**src/rtl/alu_pkg.sv**
```systemverilog
// -----------------------------------------------------------------------------
// alu_pkg
// Definitions shared by the ALU program sequencer and the register-file
// datapath that consumes its output.
//   - Instruction word layout: [7:6] op, [5:4] Rk, [3:2] Rj, [1:0] Ri
//   - Sequencer FSM state encodings
//   - instr_field(): extracts a 2-bit field from an instruction word
// -----------------------------------------------------------------------------
package alu_pkg;

    localparam int INSTR_W = 8;
    localparam int FIELD_W = 2;

    // Least-significant bit of each instruction field. The datapath decode
    // uses the same constants, so the layout lives in exactly one place.
    localparam int OP_LSB = 6;
    localparam int RK_LSB = 4;
    localparam int RJ_LSB = 2;
    localparam int RI_LSB = 0;

    typedef enum logic [1:0] {
        ST_IDLE = 2'd0,
        ST_RUN  = 2'd1,
        ST_DONE = 2'd2
    } seq_state_t;

    function automatic logic [FIELD_W-1:0] instr_field(
        input logic [INSTR_W-1:0] word,
        input int                 lsb
    );
        return word[lsb +: FIELD_W];
    endfunction

endpackage

```
**src/rtl/prog_mem.sv**
```systemverilog
// -----------------------------------------------------------------------------
// prog_mem
// Program memory for the ALU sequencer: DEPTH x W register array with one
// synchronous write port and one asynchronous (combinational) read port.
// Contents are never cleared, so a loaded program survives a reset.
// Ports:
//   clk      in   clock
//   we_i     in   write enable
//   waddr_i  in   write address
//   wdata_i  in   write data
//   raddr_i  in   read address
//   rdata_o  out  read data, combinational from raddr_i
// -----------------------------------------------------------------------------
module prog_mem #(
    parameter int DEPTH = 16,
    parameter int AW    = 4,
    parameter int W     = 8
) (
    input  logic          clk,
    input  logic          we_i,
    input  logic [AW-1:0] waddr_i,
    input  logic [W-1:0]  wdata_i,
    input  logic [AW-1:0] raddr_i,
    output logic [W-1:0]  rdata_o
);

    logic [W-1:0] mem_q [DEPTH];

    always_ff @(posedge clk) begin
        if (we_i) begin
            mem_q[waddr_i] <= wdata_i;
        end
    end

    // A write and a read of the same address in one cycle return the old
    // word; the new word is visible from the next cycle on.
    assign rdata_o = mem_q[raddr_i];

endmodule

```
**src/rtl/alu_sequencer.sv**
```systemverilog
// -----------------------------------------------------------------------------
// alu_sequencer
// Program sequencer for the 4-bit ALU register-file datapath. While idle the
// program is written through the load port; on start the instructions at
// addresses 0..last_addr are issued one per cycle as registered sel_* fields
// qualified by wr_en, followed by a one-cycle done pulse.
// Ports:
//   clk        in   clock, rising edge
//   reset      in   synchronous active-high reset
//   load_en    in   write load_data to load_addr (IDLE only)
//   load_addr  in   program write address
//   load_data  in   instruction word {op, Rk, Rj, Ri}
//   last_addr  in   address of final instruction, captured with start
//   start      in   begin execution at address 0 (IDLE only)
//   abort      in   stop execution without done (RUN only)
//   sel_Ri/Rj/Rk/op  out  instruction fields, held while wr_en is low
//   wr_en      out  sel_* carry a freshly issued instruction
//   busy       out  execution in progress
//   done       out  one-cycle pulse after the last instruction
//   pc         out  address of the next instruction to issue
// -----------------------------------------------------------------------------
module alu_sequencer
    import alu_pkg::*;
#(
    parameter int DEPTH = 16,
    parameter int AW    = 4
) (
    input  logic          clk,
    input  logic          reset,
    input  logic          load_en,
    input  logic [AW-1:0] load_addr,
    input  logic [7:0]    load_data,
    input  logic [AW-1:0] last_addr,
    input  logic          start,
    input  logic          abort,
    output logic [1:0]    sel_Ri,
    output logic [1:0]    sel_Rj,
    output logic [1:0]    sel_Rk,
    output logic [1:0]    sel_op,
    output logic          wr_en,
    output logic          busy,
    output logic          done,
    output logic [AW-1:0] pc
);

    seq_state_t           state_q, state_d;
    logic [AW-1:0]        pc_q, pc_d;
    logic [AW-1:0]        end_q, end_d;
    logic [1:0]           ri_q, ri_d;
    logic [1:0]           rj_q, rj_d;
    logic [1:0]           rk_q, rk_d;
    logic [1:0]           op_q, op_d;
    logic                 wr_en_q, wr_en_d;
    logic                 busy_q, busy_d;
    logic                 done_q, done_d;

    logic                 mem_we;
    logic [INSTR_W-1:0]   instr;

    // Loads are only accepted while idle so a running program never changes
    // underneath the read pointer.
    assign mem_we = load_en && (state_q == ST_IDLE);

    prog_mem #(
        .DEPTH (DEPTH),
        .AW    (AW),
        .W     (INSTR_W)
    ) u_prog_mem (
        .clk     (clk),
        .we_i    (mem_we),
        .waddr_i (load_addr),
        .wdata_i (load_data),
        .raddr_i (pc_q),
        .rdata_o (instr)
    );

    always_comb begin
        state_d = state_q;
        pc_d    = pc_q;
        end_d   = end_q;
        ri_d    = ri_q;
        rj_d    = rj_q;
        rk_d    = rk_q;
        op_d    = op_q;
        wr_en_d = 1'b0;
        busy_d  = busy_q;
        done_d  = 1'b0;

        case (state_q)
            ST_IDLE: begin
                if (start) begin
                    state_d = ST_RUN;
                    pc_d    = '0;
                    end_d   = last_addr;
                    busy_d  = 1'b1;
                end
            end

            ST_RUN: begin
                // Abort takes priority over the final-instruction check, and
                // the instruction at pc is dropped rather than issued.
                if (abort) begin
                    state_d = ST_IDLE;
                    busy_d  = 1'b0;
                end else begin
                    ri_d    = instr_field(instr, RI_LSB);
                    rj_d    = instr_field(instr, RJ_LSB);
                    rk_d    = instr_field(instr, RK_LSB);
                    op_d    = instr_field(instr, OP_LSB);
                    wr_en_d = 1'b1;
                    pc_d    = pc_q + {{(AW-1){1'b0}}, 1'b1};
                    if (pc_q == end_q) begin
                        state_d = ST_DONE;
                    end
                end
            end

            ST_DONE: begin
                // busy stays high through the last issue cycle and falls
                // together with the rising done pulse.
                state_d = ST_IDLE;
                busy_d  = 1'b0;
                done_d  = 1'b1;
            end

            default: begin
                state_d = ST_IDLE;
                busy_d  = 1'b0;
            end
        endcase
    end

    always_ff @(posedge clk) begin
        if (reset) begin
            state_q <= ST_IDLE;
            pc_q    <= '0;
            end_q   <= '0;
            ri_q    <= '0;
            rj_q    <= '0;
            rk_q    <= '0;
            op_q    <= '0;
            wr_en_q <= 1'b0;
            busy_q  <= 1'b0;
            done_q  <= 1'b0;
        end else begin
            state_q <= state_d;
            pc_q    <= pc_d;
            end_q   <= end_d;
            ri_q    <= ri_d;
            rj_q    <= rj_d;
            rk_q    <= rk_d;
            op_q    <= op_d;
            wr_en_q <= wr_en_d;
            busy_q  <= busy_d;
            done_q  <= done_d;
        end
    end

    assign sel_Ri = ri_q;
    assign sel_Rj = rj_q;
    assign sel_Rk = rk_q;
    assign sel_op = op_q;
    assign wr_en  = wr_en_q;
    assign busy   = busy_q;
    assign done   = done_q;
    assign pc     = pc_q;

endmodule
```
**config.mk**
```make
export PLATFORM = asap7
export DESIGN_NAME = alu_sequencer
export DESIGN_NICKNAME = d
export VERILOG_FILES = /design/src/rtl/alu_pkg.sv /design/src/rtl/prog_mem.sv /design/src/rtl/alu_sequencer.sv
export SDC_FILE = /design/constraint.sdc
export NUM_CORES = 1
export LEC_CHECK = 0
export BUFFER_PORTS_ARGS = -buffer_cell BUFx4_ASAP7_75t_R
export CAP_MARGIN = 20
export CELL_PAD_IN_SITES_DETAIL_PLACEMENT = 2
export CELL_PAD_IN_SITES_GLOBAL_PLACEMENT = 2
export CORE_UTILIZATION = 35
export CORNER = TC
export CTS_CLUSTER_SIZE = 28
export DETAILED_ROUTE_END_ITERATION = 10
export PLACE_DENSITY_LB_ADDON = 0.1
export SLEW_MARGIN = 10
export SYNTH_ARGS = -nofsm -noshare
export SYNTH_HDL_FRONTEND = slang
export SYNTH_SLANG_ARGS = --single-unit
```
**constraint.sdc**
```tcl
# times in ps, capacitances in fF
create_clock -name clk -period 650 [get_ports clk]
set_input_delay 130 -clock clk [delete_from_list [all_inputs] [get_ports clk]]
set_output_delay 130 -clock clk [all_outputs]
set_load 2 [all_outputs]
```
# After elaboration in Yosys (flattened, before gate mapping)
# Memory sizes are Yosys's and may differ from the RTL's. A register that Yosys moved wholly into a read port is not among the register bits.
# Index checks and enable logic that the tools add are counted.
# totals
register_bits	13
mem_bits_rw	128
in_bits	21
output_inout_bits	15
elab_cells	40
memories	1
# mem_list
memory	words	width	read_ports	rd_clocked_by_memory_dff	wr	line_no	text
u_prog_mem.mem_q	16	8	1	1	1	prog_mem.sv:27	logic [W-1:0] mem_q [DEPTH];
# op_classes
n_addsub	1
n_eq_ne	7
muxes	14
bitwise_logic	2
reduce_logical	9
# ops
cell	count
$mux 4	2
$pmux 4 s2	1
$reduce_and 2->1	4
$mux 1	6
$mux 2	3
$ne 2x2->1 const B	3
$add 4x1->4 const B	1
$eq 4x4->1	1
$pmux 2 s2	1
$ne 3x3->1 const B	1
$reduce_and 3->1	1
$eq 2x1->1 const B	1
$eq 2x2->1 const B	1
$logic_not 2->1	1
$not 1->1	2
$pmux 1 s2	1
$reduce_bool 2->1	1
$reduce_or 2->1	1
$logic_and 1x1->1	1

# Logic depth before layout (Yosys ltp)
# Gate-level depths: netlist of the first run.
# logic_depth
word_depth	4
mapped_depth	8
depth_no_buf	6

# By module
# A second synthesis of the first run with hierarchy kept.
# hier_totals
cells_unflattened	794
hier_area_um2	104.218
# modules_own_cells
mod	n_inst	cells_each	area_per_inst_um2	seq_area_each_um2
prog_mem	1	694	90.454	37.325
alu_sequencer	1	100	13.764	6.124

# Worst setup path after synthesis of the first run
# Ideal clock, no wire load.
# synth_timing
path_type	input port to flip-flop
start	input port load_addr[3]
end	memory u_prog_mem.mem_q[5][6]
setup_ps	18.2
t_arrival_ps	310.1
t_required_ps	631.8
path_slack_ps	321.7
cell_stages	7
n_path_buf	2
cell_sequence	BUFx2 > INVx1 > AND2x2 > NAND2x1 > BUFx2 > NAND2x1 > OA21x2
# synth_rtl
element	line_no	text
start, declared	alu_sequencer.sv:31	input logic [AW-1:0] load_addr,
end, declared	prog_mem.sv:27	
# Straight into the memory's write port.

# Final worst setup path of the first run
# layout_timing
start	register pc_q[0], in the netlist pc[0]
end	output port pc[0]
# layout_rtl
element	line_no	text
start, declared	alu_sequencer.sv:47	logic [AW-1:0] pc_q, pc_d;
start signal, assigned	alu_sequencer.sv:147	pc_q <= pc_d;
end, declared	alu_sequencer.sv:43	output logic [AW-1:0] pc
# No word-level cell between the ends.

==> impl_metrics.env, run 1 <==
export IMPL_status="complete, no violations"
export IMPL_syn2layout_area_growth_pct=7.42
export IMPL_clockBufferDepth=2
export IMPL_num_antenna_cells=0
export IMPL_peakVddDrop_mv=1.91
export IMPL_crit_path_end="pc[0]"
export IMPL_drcViolationCount=0
export IMPL_gp_congestion=0.561
export IMPL_p_sw_mw=0.226
export IMPL_endpoint_kind="output pin"
export IMPL_sequentialPowerShare_pct=47.6
export IMPL_ys_warn_count=1
export IMPL_drtIter0Drc=186
export IMPL_wl_m3_um=1130
export IMPL_clock_power_share_pct=30.1
export IMPL_routedWlPerCell_um=2.72
export IMPL_min_path_type="reg -> reg"
export IMPL_nets=777
export IMPL_m2_length_um=1130
export IMPL_coreArea_sq_um=282
export IMPL_maxCapViolCount=0
export IMPL_clk_pin_slew_worst_paths_ps=16
export IMPL_p_total_mw=0.897
export IMPL_cp_startpoint="pc[0]"
export IMPL_rr_endpoint="sel_Ri[0]"
export IMPL_via_per_inst=7.48
export IMPL_cts_tree="done"
export IMPL_instances_no_fill=891
export IMPL_fp_row_count=62
export IMPL_fillers=1587
export IMPL_setup_worst_path_start_class="flip-flop"
export IMPL_ios=36
export IMPL_arrival_ps=330
export IMPL_globalRouteTotalUtil_pct=8.36
export IMPL_worstPathRequired_ps=520
export IMPL_fin_crit_sh_pct=70.8
export IMPL_clock_skew_ps=6.68
export IMPL_synth_area_sq_um=99.7
export IMPL_finalSetupTns_ps=0
export IMPL_reg2regPathDepth=6
export IMPL_routed_wl_um=2430
export IMPL_cts_sinks=149
export IMPL_internal_power_mw=0.670
export IMPL_rsz0062_at_grt="false"
export IMPL_route_m4_wl_um=122
export IMPL_swShare_pct=25.3
export IMPL_dieArea_sq_um=356
export IMPL_clock_root_buffer="BUFx4"
export IMPL_postCtsSetupBuffers=0
export IMPL_drive_above_1_share_pct=31.4
export IMPL_die_w_um=18.9
export IMPL_cellPowerDensity_mw_per_mm2=8380
export IMPL_first_global_vias=6365
export IMPL_dp_cells=861
export IMPL_dp_hpwl_um=1640
export IMPL_synth_distinct_cells=31
export IMPL_start_util_pct=35.3
export IMPL_syn_area_per_cell_sq_um=0.131
export IMPL_synth_cells=761
export IMPL_period_needed_ps=460
export IMPL_io_buffers=35
export IMPL_r2r_slack_ps=304
export IMPL_cts_made_buffers=17
export IMPL_ys_seq_area_share_pct=43.6
export IMPL_clk_latency_ps=86
export IMPL_crit_type="reg -> out"
export IMPL_fmax_mhz=2170
export IMPL_synth_seq_cells=149
export IMPL_cp_max_fo=58
export IMPL_ant_nets=0
export IMPL_synth_fp_nets=782
export IMPL_drtPass1Iterations=3
export IMPL_grt_max_degree=62
export IMPL_p_leak_nw=90.7
export IMPL_cts_hold_buf=0
export IMPL_hold_viol=0
export IMPL_die_height_um=18.9
export IMPL_grt_pass1_wl_um=3670
export IMPL_slew_violations=0
export IMPL_comb_power_share_pct=22.3
export IMPL_cts_resized_gates=0
export IMPL_worst_slew_pin_slew_ps=257
export IMPL_cts_max_level=4
export IMPL_setup_viol=0
export IMPL_reg2reg_from="pc[0]"
export IMPL_vias=6663
export IMPL_maxSlewHeadroom_pct=19.7
export IMPL_overflow=0
sequential cells by signal (all words and copies together) (netlist names):
signal and cells:
busy 1, done 1, end_q 4, pc 4
sel_Ri 2, sel_Rj 2, sel_Rk 2, sel_op 2
state_q 2, u_prog_mem.mem_q 128, wr_en 1
logic make-up (layout without fill, tap and decap cells):
group / count (synthesis) / count (layout) / share of synthesized area [%]
and+or+nand+nor: 258 / 258 / 23.4
AOI/OAI and AO/OA: 243 / 243 / 24.8
DFF: 149 / 149 / 43.6
buffers and inverters: 107 / 113 / 7.55
xor gates and xnor gates: 4 / 4 / 0.644
per-layer routing:
metal / vias up / global-route usage [%] / share of wire [%]
M1: 2557 / - / -
M2: 3831 / 20.8 / 47
M3: 237 / 16.2 / 47
M4: 38 / 2.11 / 5.0
M5: 0 / 1.69 / 1.6
M6: 0 / 0 / 0
M7: - / 0 / 0
critical path, cell delays in order (launching register included):
cell and delay [ps]:
DFFHQNx2 63, INVx2 105, BUFx4 68
power groups by stage:
| stage | logic [mW] | registers [mW] | clock network [mW] |
|---|---|---|---|
| after global routing | 0.211 | 0.431 | 0.282 |
| after global placement | 0.196 | 0.435 | 0 |
| final | 0.200 | 0.427 | 0.270 |
| after CTS | 0.201 | 0.428 | 0.274 |
| after floorplan | 0.180 | 0.430 | 0 |
| after detailed placement | 0.199 | 0.436 | 0 |
metrics by stage:
step | hold WS [ps] | area (sq um) | util (%) | worst slack [ps]
2_1_floorplan | 62.7 | 99.7 | - | 322
3_3_place_gp | 64.3 | 102 | 36.0 | 269
3_5_place_dp | 65.2 | 102 | 36.0 | 264
4_1_cts | 65.4 | 107 | 38.0 | 189
5_1_grt | 66.5 | 107 | 38.0 | 173
6_report | 64.9 | 107 | 38.0 | 190
cell usage after synthesis (all sizes together):
cell type,instances,share of area [%]
AOI22,2,0.29
INV,46,2.1
AND3,9,0.79
AO22,4,0.53
AO33,2,0.29
AO21,110,9.7
OR4,7,0.72
AO211,1,0.23
DFFHQN,149,44
XNOR2,4,0.64
AND4,8,0.82
OR5,5,0.59
AND2,47,4.1
OA211,25,2.9
OA21,79,8.1
BUF,61,5.5
OA33,4,0.59
NAND2,99,8.7
AO221,8,1.2
AO222,1,0.18
AND5,3,0.70
OR3,7,0.61
OAI21,7,0.82
OR2,4,0.35
NOR2,69,6.1
how the worst min path moves through the flow:
stage	from	slack (ps)	end	cells after the start
finish	u_prog_mem.mem_q[10][5]	65	u_prog_mem.mem_q[10][5]	2
detailed placement	u_prog_mem.mem_q[10][4]	65	u_prog_mem.mem_q[10][4]	2
global route	reset	67	state_q[0]	2
floorplan	u_prog_mem.mem_q[12][5]	63	u_prog_mem.mem_q[12][5]	2
global placement	u_prog_mem.mem_q[12][1]	64	u_prog_mem.mem_q[12][1]	2
CTS	u_prog_mem.mem_q[0][3]	65	u_prog_mem.mem_q[0][3]	2
cell type report:
cell class	instances	area, sq um	share of cell area (%)
clock buffers	26	5.10	4.77
clock inverters	4	0.350	0.327
inverters	46	2.07	1.93
multi-input cells	505	48.7	45.5
flip-flops and latches	149	43.5	40.6
well taps	124	3.62	3.38
repair buffers	37	3.75	3.50
cell usage in the layout (no fill, tap or decap):
cell type	Yosys	final
OA21x2	79	79
OR3x1	7	7
INVx3	1	3
AO33x2	2	2
BUFx24	0	2
INVx2	2	2
BUFx10	0	18
OAI21x1	7	7
AO222x2	1	1
NOR2x1	69	69
OR4x1	7	7
AND3x1	9	9
AND5x2	2	2
AND5x1	1	1
AO211x2	1	1
BUFx2	34	3
AO21x1	110	110
AOI22x1	2	2
BUFx3	16	2
OR5x1	5	5
AND2x2	47	47
OR2x2	4	4
XNOR2x2	4	4
INVx5	0	2
AND4x1	8	8
DFFHQNx2	0	2
AO221x1	8	8
INVx1	43	43
AO22x1	4	4
OA211x2	25	25
NAND2x1	99	99
DFFHQNx1	149	147
OA33x2	4	4
BUFx4	0	36
BUFx4f	1	2
No activity file was read; power rests on OpenSTA's default activity.
==> run 2, diff against run 1 <==
Settings changed: ABC_AREA from default to 1.
Clock period 650 ps to 385 ps, I/O delays scaled along.
==> impl_metrics.env, run 2 <==
export IMPL_worstPathRequired_ps=308
export IMPL_yosys_top_cells_count="170 x OAI21x1, 161 x NAND2x1, 149 x DFFHQNx1, 91 x INVx1, 80 x AOI21x1"
export IMPL_clock_skew_ps=5.64
export IMPL_clk_pin_slew_worst_paths_ps=16
export IMPL_reg2regPathDepth=7
export IMPL_dieArea_sq_um=394
export IMPL_cts_sinks=149
export IMPL_fmax_mhz=2730
export IMPL_drcViolationCount=0
export IMPL_pre_cts_ws_ps=88.5
export IMPL_hold_viol=0
export IMPL_largest_reg_flops=128
export IMPL_reg2reg_from="pc[0]"
export IMPL_die_height_um=19.8
export IMPL_overflow=0
export IMPL_synth_fp_nets=860
export IMPL_final_common_cell="OAI21x1"
export IMPL_nets=867
export IMPL_ios=36
export IMPL_yosys_area_top_type="DFFHQNx1"
export IMPL_vias=6852
export IMPL_r2r_slack_ps=92
export IMPL_p_leak_nw=107
export IMPL_clk_latency_ps=87
export IMPL_synth_distinct_cells=28
export IMPL_finish_utilization_pct=38.2
export IMPL_via_per_inst=6.93
export IMPL_die_w_um=19.8
export IMPL_cts_made_buffers=17
export IMPL_grt_pass1_wl_um=3870
export IMPL_drive_above_1_share_pct=18.0
export IMPL_rsz0062_at_grt="false"
export IMPL_routedWlPerCell_um=2.59
export IMPL_top_register="u_prog_mem.mem_q"
export IMPL_grt_max_degree=38
export IMPL_first_global_vias=6642
export IMPL_synth_most_common_cell="OAI21x1"
export IMPL_drtIter0Drc=69
export IMPL_worst_slack_ps=19.2
export IMPL_clockBufferDepth=2
export IMPL_peakVddDrop_mv=3.64
export IMPL_cts_tree="done"
export IMPL_setup_viol=0
export IMPL_slew_violations=0
export IMPL_io_buffers=35
export IMPL_setup_worst_path_start_class="flip-flop"
export IMPL_maxCapViolCount=0
export IMPL_min_path_type="in -> reg"
export IMPL_gp_congestion=0.539
export IMPL_globalRouteTotalUtil_pct=8.33
export IMPL_final_cell_area_sq_um=120
export IMPL_async_reset_ff_share_pct=0
export IMPL_routed_wl_um=2560
export IMPL_start_util_pct=35.6
export IMPL_fin_crit_sh_pct=95.0
export IMPL_endpoint_kind="output pin"
export IMPL_status="complete, no violations"
export IMPL_synth_cells=839
export IMPL_synth_top_area_share_pct=39.0
export IMPL_ys_warn_count=1
export IMPL_mostFrequentLayoutCells="170 x OAI21x1, 161 x NAND2x1, 147 x DFFHQNx1, 91 x INVx1, 80 x AOI21x1"
export IMPL_drtPass1Iterations=3
export IMPL_syn2layout_area_growth_pct=7.26
export IMPL_cp_max_fo=18
export IMPL_synth_seq_cells=149
export IMPL_maxSlewHeadroom_pct=64.0
export IMPL_arrival_ps=289
export IMPL_p_total_mw=1.62
export IMPL_synth_area_sq_um=111
export IMPL_clock_root_buffer="BUFx4"
export IMPL_ys_seq_area_share_pct=39.0
export IMPL_crit_type="reg -> out"
export IMPL_cts_hold_buf=0
export IMPL_worst_slew_pin_slew_ps=115
export IMPL_cts_max_level=4
export IMPL_period_needed_ps=366
export IMPL_cp_startpoint="pc[1]"
export IMPL_finalSetupTns_ps=0
export IMPL_dp_hpwl_um=1890
export IMPL_synth_area_top_cells="DFFHQNx1 39%, OAI21x1 18%, NAND2x1 13%"
export IMPL_rr_endpoint="sel_op[1]"
export IMPL_cellPowerDensity_mw_per_mm2=13600
export IMPL_hp_start="reset"
export IMPL_coreArea_sq_um=313
export IMPL_fp_row_count=65
export IMPL_ant_nets=0
export IMPL_detailed_place_area_sq_um=113
export IMPL_synthFlopType="DFFHQNx1"
export IMPL_crit_path_end="pc[1]"
export IMPL_syn_area_per_cell_sq_um=0.133
export IMPL_num_antenna_cells=0
-- run 2: report_power, final --
group          total [mW]  leakage [nW]  switching, mW  internal, mW
Clock               0.529          9.71          0.191         0.337
Combinational       0.305          62.5          0.174         0.131
Sequential          0.790          34.3          0.107         0.683
Total                1.62           107          0.472          1.15
-- run 2: through the flow --
step | std cells | hold slack [ps]
2_1_floorplan | 839 | 49.0
3_3_place_gp | 954 | 50.5
3_5_place_dp | 954 | 51.0
4_1_cts | 986 | 13.9
5_1_grt | 989 | 11.8
6_report | 989 | 17.4
-- run 2: per-layer routing --
layer	track usage [%]	part of all wire (%)	up-vias	wire [um]
M1	-	-	2712	-
M2	19.6	45	3953	1160
M3	17.0	50	147	1280
M4	1.79	3.1	40	80
M5	1.90	1.5	0	39
M6	0	0	0	0
M7	0	0	-	0
-- run 2: kinds of logic after synthesis --
| family | synth area share, % |
|---|---|
| AND/OR/NAND/NOR | 20.3 |
| XOR/XNOR | 0.575 |
| buffers and inverters | 10.2 |
| AO/OA/AOI/OAI | 30.0 |
| flip-flops | 39.0 |
-- run 2: layout make-up --
type                    instances  area [sq um]
fillers                      1770           193
multi-input cells             534          56.7
flip-flops and latches        149          43.5
clock buffers                  27          6.08
repair buffers                 48          4.78
inverters                      96          4.30
well taps                     130          3.79
clock inverters                 5         0.423
-- run 2: critical path, cell delays in order (launching register included) --
cell and delay [ps]:
DFFHQNx2 78, INVx2 23, BUFx4 52, BUFx4 42
-- run 2: worst min-delay path by stage --
stage	end	slack (ps)	cells past startpoint
3_5_place_dp	u_prog_mem.mem_q[11][0]	51	1
4_1_cts	state_q[0]	14	2
6_report	state_q[0]	17	2
5_1_grt	state_q[0]	12	2
3_3_place_gp	u_prog_mem.mem_q[11][0]	50	1
2_1_floorplan	u_prog_mem.mem_q[11][0]	49	1
-- run 2: timing repair --
action,CTS,global route
hold endpoints to repair,0,0
cloned,0,0
resized for setup,1,1
setup buffers,0,3
endpoints found under the setup margin,1,1
==> run 3, diff against run 2 <==
Clock period 385 ps to 470 ps, I/O delays scaled along.
==> impl_metrics.env, run 3 (same netlist as run 2, synthesis figures left out) <==
export IMPL_clock_root_buffer="BUFx4"
export IMPL_min_path_cells=2
export IMPL_die_w_um=19.8
export IMPL_worstPathRequired_ps=376
export IMPL_cp_max_fo=24
export IMPL_crit_type="reg -> out"
export IMPL_rr_endpoint="sel_Ri[0]"
export IMPL_maxSlewHeadroom_pct=55.4
export IMPL_routedWlPerCell_um=2.51
export IMPL_worst_slew_pin_slew_ps=143
export IMPL_arrival_ps=337
export IMPL_critPathTopFamily="buffers and inverters"
export IMPL_crit_path_max_incr_delay_ps=112
export IMPL_cts_hold_buf=0
export IMPL_maxCapViolCount=0
export IMPL_routed_wl_um=2470
export IMPL_dp_hpwl_um=1790
export IMPL_dieArea_sq_um=394
export IMPL_setup_viol=0
export IMPL_reg2reg_from="pc[0]"
export IMPL_clockBufferDepth=2
export IMPL_grt_pass1_wl_um=3780
export IMPL_final_common_cell="OAI21x1"
export IMPL_worst_slack_ps=38.9
export IMPL_postCtsSetupBuffers=0
export IMPL_slew_violations=0
export IMPL_period_needed_ps=431
export IMPL_r2r_slack_ps=111
export IMPL_hold_viol=0
export IMPL_drcViolationCount=0
export IMPL_finalSetupTns_ps=0
export IMPL_cts_max_level=4
export IMPL_status="complete, no violations"
export IMPL_min_path_type="in -> reg"
export IMPL_route_m4_wl_um=71
export IMPL_critical_path_buf_inv_count=2
export IMPL_m2_length_um=1130
export IMPL_top_register="u_prog_mem.mem_q"
export IMPL_cellPowerDensity_mw_per_mm2=10800
export IMPL_min_to="state_q[0]"
export IMPL_setup_worst_path_start_class="flip-flop"
export IMPL_fin_crit_sh_pct=91.7
export IMPL_clk_pin_slew_worst_paths_ps=16
export IMPL_fmax_mhz=2320
export IMPL_fp_row_count=65
export IMPL_mostFrequentLayoutCells="170 x OAI21x1, 161 x NAND2x1, 148 x DFFHQNx1, 91 x INVx1, 80 x AOI21x1"
export IMPL_cts_resized_gates=0
export IMPL_cp_slowest_cell="DFFHQNx3"
export IMPL_crit_chain="INVx1, BUFx4"
export IMPL_gp_congestion=0.545
export IMPL_vias=6787
export IMPL_rsz0062_at_grt="false"
export IMPL_via_per_inst=6.90
export IMPL_cts_made_buffers=17
export IMPL_peakVddDrop_mv=2.32
export IMPL_cts_sinks=149
export IMPL_drtPass1Iterations=3
export IMPL_coreArea_sq_um=313
export IMPL_clock_skew_ps=5.50
export IMPL_wl_m3_um=1230
export IMPL_hp_start="reset"
export IMPL_num_antenna_cells=0
export IMPL_largest_reg_flops=128
export IMPL_grt_max_degree=42
export IMPL_drtIter0Drc=94
export IMPL_ant_nets=0
export IMPL_first_global_vias=6651
export IMPL_pre_cts_ws_ps=115
export IMPL_drive_above_1_share_pct=17.4
export IMPL_die_height_um=19.8
export IMPL_clk_latency_ps=86
export IMPL_syn2layout_area_growth_pct=5.98
export IMPL_io_buffers=35
export IMPL_globalRouteTotalUtil_pct=8.01
export IMPL_cp_startpoint="pc[0]"
export IMPL_overflow=0
export IMPL_start_util_pct=35.6
export IMPL_reg2regPathDepth=8
export IMPL_cts_tree="done"
export IMPL_p_leak_nw=104
export IMPL_nets=862
export IMPL_ios=36
export IMPL_endpoint_kind="output pin"
[run 3: layer usage]
metal | vias up | global-route usage, % | share of wire (%)
M1 | 2702 | - | -
M2 | 3905 | 18.9 | 46
M3 | 142 | 16.3 | 50
M4 | 38 | 1.73 | 2.9
M5 | 0 | 1.80 | 1.5
M6 | 0 | 0 | 0
M7 | - | 0 | 0
[run 3: worst max path at each step]
| stage | to | cells past startpoint |
|---|---|---|
| floorplan | u_prog_mem.mem_q[0][5] | 6 |
| global placement | sel_Ri[0] | 8 |
| detailed placement | sel_Ri[0] | 8 |
| CTS | pc[0] | 2 |
| global route | pc[0] | 2 |
| finish | pc[0] | 2 |
[run 3: final cells by class]
| type | count | area [sq um] |
|---|---|---|
| clock buffer | 29 | 5.35 |
| clock inverter | 3 | 0.248 |
| fill | 1784 | 195 |
| tap | 130 | 3.79 |
| sequential | 149 | 43.5 |
| inverter | 96 | 4.30 |
| timing repair buffer | 43 | 4.27 |
| multi-input combinational | 534 | 56.7 |
[run 3: report_power, final]
group          total, mW  internal [mW]  switching (mW)  leakage (nW)
Sequential         0.647          0.559          0.0874          34.2
Clock              0.381          0.231           0.149          8.07
Combinational      0.244          0.107           0.138          61.3
[run 3: through the flow]
stage | cells | utilization (%) | area, sq um | hold WS (ps) | power [mW]
2_1_floorplan | 839 | - | 111 | 49.0 | 0.869
3_3_place_gp | 952 | 36.0 | 113 | 50.3 | 0.901
3_5_place_dp | 952 | 36.0 | 113 | 51.2 | 0.909
4_1_cts | 984 | 37.8 | 118 | 31.8 | 1.28
5_1_grt | 984 | 37.8 | 118 | 31.0 | 1.31
6_report | 984 | 37.8 | 118 | 35.2 | 1.27
